File: src/rtl/core_seq_pkg.sv
// Shared definitions for the multi-cycle core sequencer: state encodings,
// next-PC select codes and the SYSTEM opcode.
package core_seq_pkg;

  typedef enum logic [2:0] {
    ST_BOOT  = 3'd0,
    ST_IDLE  = 3'd1,
    ST_FETCH = 3'd2,
    ST_EXEC  = 3'd3,
    ST_MEM   = 3'd4,
    ST_WB    = 3'd5,
    ST_HALT  = 3'd6,
    ST_FAULT = 3'd7
  } state_e;

  localparam logic [1:0] PC_SEL_SEQ = 2'b00;
  localparam logic [1:0] PC_SEL_BR  = 2'b01;
  localparam logic [1:0] PC_SEL_JAL = 2'b10;

  localparam logic [6:0] OPC_SYSTEM = 7'b1110011;

  // jal outranks a taken branch when both decode flags are set
  function automatic logic [1:0] next_pc_sel(input logic jal, input logic branch,
                                             input logic taken);
    if (jal)
      return PC_SEL_JAL;
    else if (branch && taken)
      return PC_SEL_BR;
    else
      return PC_SEL_SEQ;
  endfunction

endpackage

File: src/rtl/seq_wait_timer.sv
// Counts consecutive un-acknowledged request cycles; expired flags the last
// allowed cycle passing without an ack so the FSM can fault on that edge.
module seq_wait_timer #(
  parameter int MEM_TIMEOUT = 15
) (
  input  logic clk,
  input  logic reset,
  input  logic clear,
  input  logic active,
  input  logic ack,
  output logic expired
);

  localparam int CW = $clog2(MEM_TIMEOUT + 1);
  localparam logic [CW-1:0] LIMIT = CW'(MEM_TIMEOUT);
  localparam logic [CW-1:0] LAST  = CW'(MEM_TIMEOUT - 1);

  logic [CW-1:0] count;

  always_ff @(posedge clk or negedge reset) begin
    if (!reset)
      count <= '0;
    else if (clear || ack)
      count <= '0;
    else if (active && count != LIMIT)
      count <= count + 1'b1;
  end

  // count holds the number of earlier missed cycles, so LAST means this is
  // request cycle MEM_TIMEOUT; an ack in this very cycle is still accepted
  assign expired = active && !ack && (count == LAST);

endmodule

File: src/rtl/core_sequencer.sv
// Multi-cycle instruction sequencer: BOOT delay, then FETCH/EXEC/[MEM]/WB per
// instruction with memory handshakes, timeout FAULT and SYSTEM-opcode HALT.
module core_sequencer
  import core_seq_pkg::*;
#(
  parameter int BOOT_CYCLES = 4,
  parameter int MEM_TIMEOUT = 15
) (
  input  logic        clk,
  input  logic        reset,
  input  logic        run,
  input  logic [31:0] instruction,
  input  logic        wenb,
  input  logic        load_enb,
  input  logic        store_enb,
  input  logic        branch_enb,
  input  logic        jal_enb,
  input  logic        branch_taken,
  input  logic        imem_ack,
  input  logic        dmem_ack,
  output logic        imem_req,
  output logic        dmem_req,
  output logic        dmem_we,
  output logic        pc_write,
  output logic [1:0]  pc_sel,
  output logic        reg_wen,
  output logic        halted,
  output logic        fault,
  output logic [2:0]  state
);

  localparam int BW = $clog2(BOOT_CYCLES + 1);
  localparam logic [BW-1:0] BOOT_LAST = BW'(BOOT_CYCLES - 1);

  state_e        cur_state;
  state_e        nxt_state;
  logic [BW-1:0] boot_count;
  logic          timer_clear;
  logic          timer_ack;
  logic          expired;
  logic          unused_instr;

  assign unused_instr = ^instruction[31:7];

  always_comb begin
    nxt_state = cur_state;
    case (cur_state)
      ST_BOOT:  if (boot_count == BOOT_LAST) nxt_state = ST_IDLE;
      ST_IDLE:  if (run) nxt_state = ST_FETCH;
      ST_FETCH: begin
        if (expired)
          nxt_state = ST_FAULT;
        else if (imem_ack)
          nxt_state = ST_EXEC;
      end
      ST_EXEC: begin
        if (instruction[6:0] == OPC_SYSTEM)
          nxt_state = ST_HALT;
        else if (load_enb && store_enb)
          nxt_state = ST_FAULT;
        else if (load_enb || store_enb)
          nxt_state = ST_MEM;
        else
          nxt_state = ST_WB;
      end
      ST_MEM: begin
        if (expired)
          nxt_state = ST_FAULT;
        else if (dmem_ack)
          nxt_state = ST_WB;
      end
      ST_WB:    nxt_state = run ? ST_FETCH : ST_IDLE;
      default:  nxt_state = cur_state;
    endcase
  end

  // Acks only count while the matching request is being presented
  assign timer_ack   = (cur_state == ST_FETCH && imem_ack) ||
                       (cur_state == ST_MEM && dmem_ack);
  assign timer_clear = (nxt_state == ST_FETCH && cur_state != ST_FETCH) ||
                       (nxt_state == ST_MEM && cur_state != ST_MEM);

  seq_wait_timer #(
    .MEM_TIMEOUT(MEM_TIMEOUT)
  ) u_wait_timer (
    .clk    (clk),
    .reset  (reset),
    .clear  (timer_clear),
    .active (imem_req || dmem_req),
    .ack    (timer_ack),
    .expired(expired)
  );

  // Outputs are registered from the next state, so each one lines up with the
  // state register and no ack reaches an output within the same cycle
  always_ff @(posedge clk or negedge reset) begin
    if (!reset) begin
      cur_state  <= ST_BOOT;
      boot_count <= '0;
      imem_req   <= 1'b0;
      dmem_req   <= 1'b0;
      dmem_we    <= 1'b0;
      pc_write   <= 1'b0;
      pc_sel     <= PC_SEL_SEQ;
      reg_wen    <= 1'b0;
      halted     <= 1'b0;
      fault      <= 1'b0;
    end else begin
      cur_state <= nxt_state;
      if (cur_state == ST_BOOT && boot_count != BOOT_LAST)
        boot_count <= boot_count + 1'b1;
      imem_req <= (nxt_state == ST_FETCH);
      dmem_req <= (nxt_state == ST_MEM);
      dmem_we  <= (nxt_state == ST_MEM) && store_enb;
      pc_write <= (nxt_state == ST_WB);
      reg_wen  <= (nxt_state == ST_WB) && (wenb || load_enb) && !store_enb;
      pc_sel   <= (nxt_state == ST_WB) ? next_pc_sel(jal_enb, branch_enb, branch_taken)
                                       : PC_SEL_SEQ;
      halted   <= (nxt_state == ST_HALT);
      fault    <= (nxt_state == ST_FAULT);
    end
  end

  assign state = cur_state;

endmodule

File: config.mk
export PLATFORM = ihp-sg13g2
export DESIGN_NAME = core_sequencer
export DESIGN_NICKNAME = d
export VERILOG_FILES = /design/src/rtl/core_seq_pkg.sv /design/src/rtl/seq_wait_timer.sv /design/src/rtl/core_sequencer.sv
export SDC_FILE = /design/constraint.sdc
export NUM_CORES = 1
export LEC_CHECK = 0
export BUFFER_PORTS_ARGS = -buffer_cell sg13g2_buf_2
export CELL_PAD_IN_SITES_DETAIL_PLACEMENT = 1
export CELL_PAD_IN_SITES_GLOBAL_PLACEMENT = 1
export CORE_MARGIN = 20
export CORE_UTILIZATION = 32
export DETAILED_ROUTE_END_ITERATION = 10
export HOLD_SLACK_MARGIN = 0.1
export PLACE_DENSITY = 0.77
export SLEW_MARGIN = 20
export SYNTH_ARGS = -nofsm -noshare
export SYNTH_HDL_FRONTEND = slang
export SYNTH_HIERARCHICAL = 1
export SYNTH_SLANG_ARGS = --single-unit
File: constraint.sdc
create_clock -name clk -period 1.6 [get_ports clk]
set_input_delay 0.08 -clock clk [delete_from_list [all_inputs] [get_ports clk]]
set_output_delay 0.08 -clock clk [all_outputs]
set_load 0.02 [all_outputs]
==> results of run 1 <==
==> layout make-up <==
class / instances / area, µm²
fill: 395 / 3079
sequential: 19 / 932.6
multi-input combinational: 66 / 714.9
timing repair buffer: 53 / 486.3
clock buffer: 7 / 87.09
inverter: 11 / 72.58
clock inverter: 1 / 5.443
==> routing by layer <==
layer | up-vias | part of all wire, %
Metal5 | - | 0
Metal4 | 0 | 1.1
Metal3 | 6 | 33
Metal2 | 373 | 66
Metal1 | 471 | -
==> worst paths after layout <==
check                               from               endpoint  slack, ns
min reg2reg                boot_count[2]          boot_count[2]       0.28
max in group asynchronous          reset  u_wait_timer/count[2]       1.05
max reg2reg                     dmem_req  u_wait_timer/count[2]       0.12
max                             dmem_req  u_wait_timer/count[2]       0.12
min                             load_enb                reg_wen       0.11
min in group asynchronous          reset          boot_count[1]       0.13
==> cell families (layout without fill, tap and decap cells) <==
group	count (synthesis)	after routing	synth area share, %
simple gates	48	48	28.39
mux	1	1	1.003
compound gates	17	17	8.826
buf+inv	14	72	10.33
flops	19	19	51.45
==> flip-flops by register name, summed over array words and instances, names as in the netlist <==
name                cells
pc_write                1
imem_req                1
dmem_we                 1
halted                  1
u_wait_timer/count      4
boot_count              3
pc_sel                  2
dmem_req                1
reg_wen                 1
fault                   1
state                   3
==> placed cells by master, fill, tap and decap left out, types with 2 or more instances in the layout <==
cell type and instances:
a21oi_1 5, and2_1 2, and3_1 2, buf_1 19, buf_2 31, buf_4 5
dfrbpq_1 18, dlygate4sd3_1 5, inv_1 11, nand2_1 4, nand2b_1 2, nand3_1 4
nand3b_1 7, nand4_1 2, nor2_1 4, nor2b_1 4, nor3_1 3, nor3_2 4
nor4_2 2, o21ai_1 10
==> metrics by stage <==
stage | worst slack, ns | cells
after floorplan | 0.03329 | 99
after global placement | 0.06357 | 132
after detailed placement | -0.01195 | 132
after CTS | 0.01401 | 145
after global routing | -0.04468 | 157
final | 0.1166 | 157
==> power by group <==
part | internal, W | switching [W] | total, W
Sequential | 0.000833 | 0.0000615 | 0.000894
Clock | 0.000131 | 0.000110 | 0.000241
Combinational | 0.000317 | 0.000429 | 0.000745
Total | 0.00128 | 0.000600 | 0.00188
==> tightest hold or removal path, cell delays in order <==
cell	delay, ns
buf_2	0.07
o21ai_1	0.09
nor3_1	0.03
==> repair_timing <==
item / CTS / global route
hold buffers: 5 / 0
gates cloned: 0 / 0
setup buffers: 0 / 12
resized for setup: 1 / 4
pin swaps: 0 / 9
endpoints found under the hold margin: 4 / 0
setup endpoints to repair: 1 / 3
==> flow_summary_export.csv, run 1 <==
group,metric,value,unit
setup_path,max_stage_delay,0.20,ns
clock_network,cts.sinks,19,
setup_path,cp_top_family,"simple AND/OR/NAND/NOR gates",
clock_network,cts-root-buf,"buf_4",
setup_path,crit_chain,"or2_2, inv_1, nor4_2, nand3b_1, nand3b_1, o21ai_1, and2_2, inv_8, o21ai_1, nor2_2, o21ai_1, o21ai_1",
placement,gp_congestion,0.4835,
logic_synthesis,synth_seq_area_share,51.45,%
timing,slew_viol_final,0,
finish,stdcell_area,0.002299,mm²
timing,rsz0062_at_grt,"true",
logic_synthesis,syn-num-nets,142,
detailed_routing,routed-via-count,850,
logic_synthesis,yosysTopAreaCellShare,51.45,%
detailed_routing,wl,3796,µm
logic_synthesis,yosysWarnings,4,
timing,period_minus_slack,1.483,ns
die,pin_count,55,
timing,final-setup-viol-count,0,
power,finalPower,0.001880,W
detailed_routing,ant_nets,0,
setup_path,crit_path_start_kind,"flop",
finish,finalCoreUtilization,42.75,%
global_route,grt_pass1_wl,5616,µm
detailed_routing,wl_metal3,1250,µm
logic_synthesis,synth_common_cells,"dfrbpq_1, inv_1, o21ai_1",
setup_path,worstPathRequired,1.65,ns
logic_synthesis,netlist_top_cells_area,"dfrbpq_1, buf_16, o21ai_1",
logic_synthesis,syn_avg_cell_area,18.27,µm²
setup_path,timing.reg2reg.worst_path_depth,12,
clock_network,cts_buffers,5,
finish,final_layout_size_suffix_gt1_share,31.85,%
clock_network,worstSkewPairLatency,0.19,ns
logic_synthesis,netlist_instances,99,
timing,worstMarginPinSlew,0.2986,ns
min_path,holdPathStages,3,
clock_network,clkTransAtPathRegs,0.04,ns
finish,layout.nets,199,
timing,hold_viol_final,0,
logic_synthesis,synthFlopType,"dfrbpq_1",
global_route,antenna_found_initial,0,
finish,n_antenna_cell,0,
timing,slew_headroom,88.09,%
global_route,metal2_usage,11.30,%
setup_path,arrival,1.53,ns
timing,drv_fanout,0,
clock_network,cts_tree,"built",
placement,portBuffers,29,
min_path,hold_path.class,"input pin to flop",
run_status,outcome,"finished clean",
timing,hold_ws,0.1098,ns
global_route,grt_overflow,0,
setup_path,critPathBufInv,2,
die,fp.dieH,115.2,µm
placement,dp_hpwl,2932,µm
setup_path,crit_type,"flop to flop",
setup_path,end_kind,"flop",
die,fp.dieW,115.2,µm
run,max-cap-violations,0,
die,tapCellCount,0,
setup_path,cp_max_fo,4,
die,start_util,33.64,%
global_route,grt.metal4_usage,0,%
die,num_rows,19,
global_route,grt_pass1_vias,876,
global_route,grt-busiest-layer,"Metal2",
logic_synthesis,yosysTopAreaCell,"dfrbpq_1",
timing,fin_skew,0.007580,ns
global_route,grt_start_max_net_pins,9,
logic_synthesis,synth_seq_cells,19,
detailed_routing,dr.pass1.iters,4,
global_route,use_metal3,5.166,%
die,core,0.005378,mm²
detailed_routing,post_drt_wl_per_cell,24.18,µm
logic_synthesis,yosysMostFrequentCell,"dfrbpq_1",
die,dieArea,0.01327,mm²
setup_path,crit_path_frequent_cell,"o21ai_1",
timing,min_period_over_period,92.71,%
setup_path,crit_slowest_cell,"dfrbpq_1",
detailed_routing,viasPerCell,5.414,
detailed_routing,wl_metal4,42,µm
timing,fmaxAchievable,0.6741,GHz
logic_synthesis,synth_area,0.001809,mm²
global_route,gr-usage-all-layers,3.918,%
setup_path,cp.depth,12,
clock_network,clockBufferDepth,2,
detailed_routing,drt-initial-drc-count,25,
clock_network,htreeDepth,2,
placement,dpl_cell_area,0.002023,mm²
finish,syn_to_final_growth,27.08,%
power,ir_drop,0.003543,V
detailed_routing,drc,0,
detailed_routing,wirelength_metal2,2504,µm
power,p_per_area,818.0,mW/mm²
power,p_leak,185.8,nW
logic_synthesis,synth.distinct_cells,26,
timing,finalSetupTns,0,ns
Power figures use the tool's default switching activity.
==> run 2, diff against run 1 <==
Settings changed: PLACE_DENSITY 0.77 to 0.78.
==> run 2 against run 1 <==
Die area unchanged; utilization fell by 0.57 points; final cell count decreased by 3.2%; sequential share of layout area grew 0.63 points; largest cell class unchanged.
==> flow_summary_export.csv, run 2 (same netlist as run 1, synthesis figures left out) <==
group,metric,value,unit
run_status,outcome,"finished clean",
setup_path,max_stage_delay,0.20,ns
timing,drv_fanout,0,
setup_path,r2r_slack,0.14,ns
detailed_routing,wl,3640,µm
die,num_rows,19,
min_path,hold_start,"load_enb",
power,ir_drop,0.003048,V
die,dieArea,0.01327,mm²
timing,final-setup-viol-count,0,
finish,most-common-layout-cells,"buf_2, dfrbpq_1, buf_1",
setup_path,crit_slowest_cell,"dfrbpq_2",
power,p_switching,0.0005802,W
placement,dpl_cell_area,0.002050,mm²
detailed_routing,ant_nets,0,
clock_network,clkTransAtPathRegs,0.04,ns
timing,hold_viol_final,0,
finish,largest_register,"u_wait_timer/count",
power,p_per_area,808.7,mW/mm²
power,power_frac_clock,13.4,%
run,max-cap-violations,0,
die,fp.dieW,115.2,µm
power,comb_power_share,38.3,%
setup_path,worstPathRequired,1.66,ns
placement,dp_slack,-0.003201,ns
detailed_routing,wl_metal3,1411,µm
timing,slew_headroom,90.83,%
die,tapCellCount,0,
global_route,grt_pass1_vias,854,
detailed_routing,viasPerCell,5.579,
timing,layout_setup_ws,0.1440,ns
clock_network,worstSkewPairLatency,0.19,ns
die,fp.dieH,115.2,µm
setup_path,crit_chain,"nand3b_1, a21oi_2, nor4_2, nand3b_1, nand3b_1, o21ai_1, and2_2, inv_8, o21ai_1, nor2_2, o21ai_1, o21ai_1",
placement,gp_congestion,0.5005,
finish,layout.nets,194,
placement,dp_hpwl,2955,µm
setup_path,cp_max_fo,6,
min_path,holdPathStages,3,
global_route,antenna_found_initial,0,
setup_path,timing.reg2reg.worst_path_depth,12,
global_route,grt_start_max_net_pins,9,
finish,stdcell_area,0.002268,mm²
placement,place_inst,136,
finish,largest_reg_flops,4,
timing,fmaxAchievable,0.6868,GHz
setup_path,worstReg2RegEnd,"u_wait_timer/count[2]",
detailed_routing,routed-via-count,848,
timing,period_minus_slack,1.456,ns
power,p_leak,189.7,nW
detailed_routing,wl_metal4,22,µm
detailed_routing,wirelength_metal2,2206,µm
finish,syn_to_final_growth,25.38,%
power,finalPower,0.001834,W
setup_path,crit_path_frequent_cell,"o21ai_1",
clock_network,cts_buffers,5,
timing,slew_viol_final,0,
timing,rsz0062_at_grt,"false",
timing,worstMarginPinSlew,0.2298,ns
setup_path,crit_type,"flop to flop",
detailed_routing,post_drt_wl_per_cell,23.95,µm
timing,fin_skew,0.006543,ns
clock_network,cts.sinks,19,
global_route,gr-usage-all-layers,4.071,%
setup_path,crit_path_start_kind,"flop",
timing,min_period_over_period,91.00,%
global_route,grt_overflow,0,
setup_path,end_kind,"flop",
clock_network,cts_tree,"built",
finish,final_layout_size_suffix_gt1_share,31.58,%
placement,portBuffers,29,
detailed_routing,drc,0,
setup_path,regToRegStartpoint,"state[2]",
min_path,holdPathEnd,"reg_wen",
clock_network,cts-root-buf,"buf_4",
clock_network,clockBufferDepth,2,
die,pin_count,55,
power,switching_share,31.63,%
finish,final_common_cell,"buf_2",
detailed_routing,drt-initial-drc-count,25,
clock_network,htreeDepth,2,
min_path,hold_path.class,"input pin to flop",
die,start_util,33.64,%
detailed_routing,dr.pass1.iters,4,
finish,nFillCells,394,
setup_path,arrival,1.51,ns
power,p_seq_share,48.3,%
global_route,grt_pass1_wl,5587,µm
finish,n_antenna_cell,0,
finish,final_cells,152,
power,p_int,0.001254,W
die,core,0.005378,mm²
## run 2: changes by cell type in the layout (fill, tap and decap cells not counted), sizes merged
cell / delta
buf: -6
dlygate4sd3: +1
## run 2: worst max path at each step
stage,end,slack (ns),cells after the start,startpoint
2_1_floorplan,u_wait_timer/count[2],0.03,13,state[2]
3_3_place_gp,u_wait_timer/count[2],0.04,12,state[2]
3_5_place_dp,u_wait_timer/count[2],-0.003,12,state[2]
4_1_cts,u_wait_timer/count[2],0.03,12,state[2]
5_1_grt,u_wait_timer/count[2],0.003,12,state[2]
6_report,u_wait_timer/count[2],0.14,12,state[2]
## run 2: layout make-up
class	instances	area (µm²)	area share [%]
clock buffer	7	87.09	3.840
timing repair buffer	48	455.4	20.08
inverter	11	72.58	3.200
multi-input combinational	66	713.1	31.44
clock inverter	1	5.443	0.2400
sequential	19	934.4	41.20
## run 2: per-layer routing
metal | up-vias | share of wire (%) | track usage, %
Metal4 | 0 | 0.60 | 0
Metal5 | - | 0 | 0
Metal3 | 6 | 39 | 5.755
Metal1 | 465 | - | -
Metal2 | 377 | 61 | 11.22
## run 2: metrics by stage
step                hold WS [ns]  util [%]   TNS (ns)
floorplan                 0.1372         -          0
global placement          0.2115     38.12          0
detailed placement        0.2168     38.12  -0.003201
CTS                       0.1125     41.73          0
global route              0.1298     42.17          0
finish                    0.1152     42.17          0
## run 2: what timing repair did
| item | 4_1_cts | 5_1_grt |
|---|---|---|
| endpoints found under the setup margin | 1 | 4 |
| endpoints found under the hold margin | 7 | 0 |
| pin swaps | 0 | 5 |
| hold buffers | 6 | 0 |
| setup buffers | 0 | 2 |
| resized for setup | 1 | 3 |
## run 2: worst max-delay path, delay by kind of cell, from the launching register on
kind                   cells  cell delay (ns)
AO/OA/AOI/OAI              5             0.38
buffers and inverters      1             0.04
flip-flops                 1             0.20
AND/OR/NAND/NOR            6             0.71
## run 2: power by group through the flow
stage	logic (W)	clock network, W	registers (W)
2_1_floorplan	0.000520	0	0.000956
3_3_place_gp	0.000658	0	0.000887
3_5_place_dp	0.000682	0	0.000891
4_1_cts	0.000698	0.000252	0.000884
5_1_grt	0.000775	0.000271	0.000897
6_report	0.000702	0.000245	0.000886
==> run 3, diff against run 2 <==
Settings changed: ABC_AREA from default to 1, CELL_PAD_IN_SITES_DETAIL_PLACEMENT 1 to default, CELL_PAD_IN_SITES_GLOBAL_PLACEMENT 1 to default, CORE_UTILIZATION 32 to 42, PLACE_DENSITY 0.78 to 0.79, SKIP_CTS_REPAIR_TIMING from default to 1.
==> run 3 against run 2 <==
Combinational power decreased by 19%; count of clock-buffer cells in the layout decreased by 2; register-to-register slack improved by 0.04 ns; power decreased by 13%; global-route usage increased by 0.56 points; clock power decreased by 35%; final cell count increased by 11%; final area decreased by 1.6%; utilization increased by 15 points; die area decreased by 17%; worst hold slack improved by 0.014 ns.
==> flow_summary_export.csv, run 3 <==
group,metric,value,unit
logic_synthesis,netlist_instances,121,
placement,dp_hpwl,2821,µm
clock_network,cts.sinks,19,
finish,largest_register,"u_wait_timer/count",
logic_synthesis,synthSimpleGateAreaFrac,35.04,%
timing,drv_fanout,0,
detailed_routing,ant_nets,0,
logic_synthesis,synth_seq_cells,19,
die,core,0.003890,mm²
logic_synthesis,yosysWarnings,4,
timing,rsz0062_at_grt,"false",
setup_path,critPathBufInv,1,
setup_path,worstReg2RegEnd,"u_wait_timer/count[1]",
global_route,grt_start_max_net_pins,9,
power,p_switching,0.0005159,W
clock_network,cts_buffers,5,
finish,most-common-layout-cells,"buf_2, nor2_1, inv_1",
logic_synthesis,synthXorXnorAreaFrac,0.8197,%
logic_synthesis,muxShareOfSynthArea,0,%
global_route,antenna_found_initial,0,
logic_synthesis,yosysTopAreaCellShare,52.56,%
run,max-cap-violations,0,
logic_synthesis,synth_common_cells,"nor2_1, dfrbpq_1, inv_1, nand2_1, nand3_1",
finish,final_common_cell,"buf_2",
setup_path,arrival,1.47,ns
logic_synthesis,netlist_top_cells_area,"dfrbpq_1, nor2_1, nand2_1",
power,p_leak,115.5,nW
finish,largest_reg_flops,4,
power,power_frac_clock,10.0,%
logic_synthesis,synth_seq_area_share,52.56,%
logic_synthesis,syn_avg_cell_area,14.64,µm²
setup_path,worstPathRequired,1.65,ns
power,p_per_area,715.2,mW/mm²
setup_path,cp_max_fo,3,
setup_path,timing.reg2reg.worst_path_depth,14,
die,pin_count,55,
power,finalPower,0.001596,W
die,tapCellCount,0,
setup_path,end_kind,"flop",
finish,n_antenna_cell,0,
detailed_routing,viasPerCell,5.266,
timing,fin_skew,0.005677,ns
logic_synthesis,synthFlopType,"dfrbpq_1",
run_status,outcome,"finished clean",
setup_path,endpoint,"u_wait_timer/count[1]",
timing,slew_headroom,91.36,%
die,fp.dieH,104.9,µm
detailed_routing,post_drt_wl_per_cell,20.71,µm
clock_network,worstSkewPairLatency,0.18,ns
finish,syn_to_final_growth,26.02,%
logic_synthesis,syn-num-nets,164,
setup_path,max_stage_delay,0.24,ns
timing,slew_viol_final,0,
finish,final_layout_size_suffix_gt1_share,28.40,%
power,comb_power_share,35.8,%
power,p_seq_share,54.2,%
die,num_rows,16,
global_route,grt_pass1_wl,5428,µm
global_route,grt_pass1_vias,929,
power,switching_share,32.32,%
finish,nFillCells,216,
setup_path,crit_path_start_kind,"flop",
logic_synthesis,synth.distinct_cells,19,
detailed_routing,routed-via-count,890,
detailed_routing,dr.pass1.iters,4,
setup_path,setup.worst_path.start,"state[0]",
global_route,grt_overflow,0,
detailed_routing,wl,3500,µm
logic_synthesis,synth_area,0.001771,mm²
logic_synthesis,yosysTopAreaCell,"dfrbpq_1",
logic_synthesis,synth_comb_area_leader,"simple AND/OR/NAND/NOR gates",
detailed_routing,drt-initial-drc-count,35,
timing,final-setup-viol-count,0,
logic_synthesis,synth-compound-area-share,4.506,%
timing,hold_viol_final,0,
setup_path,cp_top_family,"simple AND/OR/NAND/NOR gates",
power,p_int,0.001080,W
timing,min_period_over_period,88.33,%
power,ir_drop,0.006115,V
setup_path,crit_chain,"nor2_2, nand3_1, nand2_1, nor3_2, nor2_1, nor3_1, nor2_1, nand2_1, nor3_1, nand3_1, nand2_1, nor2_2, inv_1, nor3_1",
clock_network,clkTransAtPathRegs,0.06,ns
placement,portBuffers,29,
min_path,hold_path.class,"input pin to flop",
die,fp.dieW,104.9,µm
clock_network,cts_tree,"built",
timing,worstMarginPinSlew,0.2165,ns
detailed_routing,drc,0,
timing,fmaxAchievable,0.7076,GHz
setup_path,regToRegStartpoint,"state[0]",
die,start_util,45.52,%
setup_path,crit_slowest_cell,"dfrbpq_1",
timing,period_minus_slack,1.413,ns
finish,layout.nets,213,
placement,dpl_cell_area,0.002092,mm²
timing,finalSetupTns,0,ns
setup_path,cp.depth,14,
setup_path,crit_type,"flop to flop",
clock_network,clockBufferDepth,2,
clock_network,cts-root-buf,"buf_2",
die,dieArea,0.01101,mm²
placement,gp_congestion,0.5809,
setup_path,r2r_slack,0.19,ns
global_route,gr-usage-all-layers,4.634,%
logic_synthesis,yosysMostFrequentCell,"nor2_1",
finish,stdcell_area,0.002232,mm²
clock_network,htreeDepth,2,
[run 3: changes by cell type after synthesis, sizes merged, moves of 2 or more]
cell / previous run / this run
and2: 3 / 0
buf: 3 / 0
inv: 11 / 21
nand2: 4 / 23
nand2b: 2 / 0
nand3: 4 / 11
nand3b: 7 / 0
nor2: 5 / 24
nor2b: 5 / 2
nor4: 3 / 0
o21ai: 10 / 2
[run 3: worst reg2reg max path: stages, from the launching register on]
cell	delay (ns)
dfrbpq_1	0.24
nor2_2	0.05
nand3_1	0.05
nand2_1	0.09
nor3_2	0.14
nor2_1	0.07
nor3_1	0.11
nor2_1	0.05
nand2_1	0.06
nor3_1	0.05
nand3_1	0.05
nand2_1	0.07
nor2_2	0.09
inv_1	0.05
nor3_1	0.10
[run 3: logic make-up after synthesis]
| logic type | Yosys count |
|---|---|
| buffers and inverters | 21 |
| DFF | 19 |
| AOI/OAI and AO/OA | 8 |
| and+or+nand+nor | 72 |
| xor gates and xnor gates | 1 |
[run 3: metal layers]
metal	part of all wire (%)	wire length, µm	GRT usage (%)	vias up
Metal3	41	1434	7.002	15
Metal5	0	0	0	-
Metal1	-	-	-	491
Metal4	1.8	63	0	0
Metal2	57	2002	12.25	384
[run 3: cell type report]
cell class                 count  area (µm²)  share of cell area, %
multi-input combinational     81       722.1                  32.36
timing repair buffer          42       402.8                  18.05
sequential                    19       930.8                  41.71
clock inverter                 1       5.443                 0.2439
clock buffer                   5       45.36                  2.033
inverter                      21       125.2                  5.610
[run 3: power groups by stage]
| stage | clock network, W | registers [W] | logic (W) |
|---|---|---|---|
| after floorplan | 0 | 0.000942 | 0.000288 |
| after global placement | 0 | 0.000872 | 0.000545 |
| after detailed placement | 0 | 0.000872 | 0.000565 |
| after CTS | 0.000164 | 0.000864 | 0.000565 |
| after global routing | 0.000186 | 0.000871 | 0.000641 |
| final | 0.000160 | 0.000865 | 0.000571 |
[run 3: how the worst min path moves through the flow]
stage / from / depth (start not counted) / slack (ns) / end
3_3_place_gp: branch_enb / 3 / 0.24 / pc_sel[0]
5_1_grt: wenb / 4 / 0.11 / reg_wen
6_report: wenb / 4 / 0.13 / reg_wen
4_1_cts: jal_enb / 3 / 0.05 / pc_sel[1]
2_1_floorplan: branch_enb / 2 / 0.17 / pc_sel[0]
3_5_place_dp: jal_enb / 3 / 0.25 / pc_sel[1]
[run 3: stage by stage]
| step | hold WS (ns) | cells | utilization, % | setup WS, ns |
|---|---|---|---|---|
| 6_report | 0.1292 | 169 | 57.37 | 0.1868 |
| 5_1_grt | 0.1104 | 169 | 57.37 | 0.006295 |
| 4_1_cts | 0.04683 | 164 | 55.08 | 0.09287 |
| 3_5_place_dp | 0.2464 | 158 | 53.78 | 0.1271 |
| 3_3_place_gp | 0.2404 | 158 | 53.78 | 0.1533 |
| 2_1_floorplan | 0.1743 | 121 | - | 0.1663 |
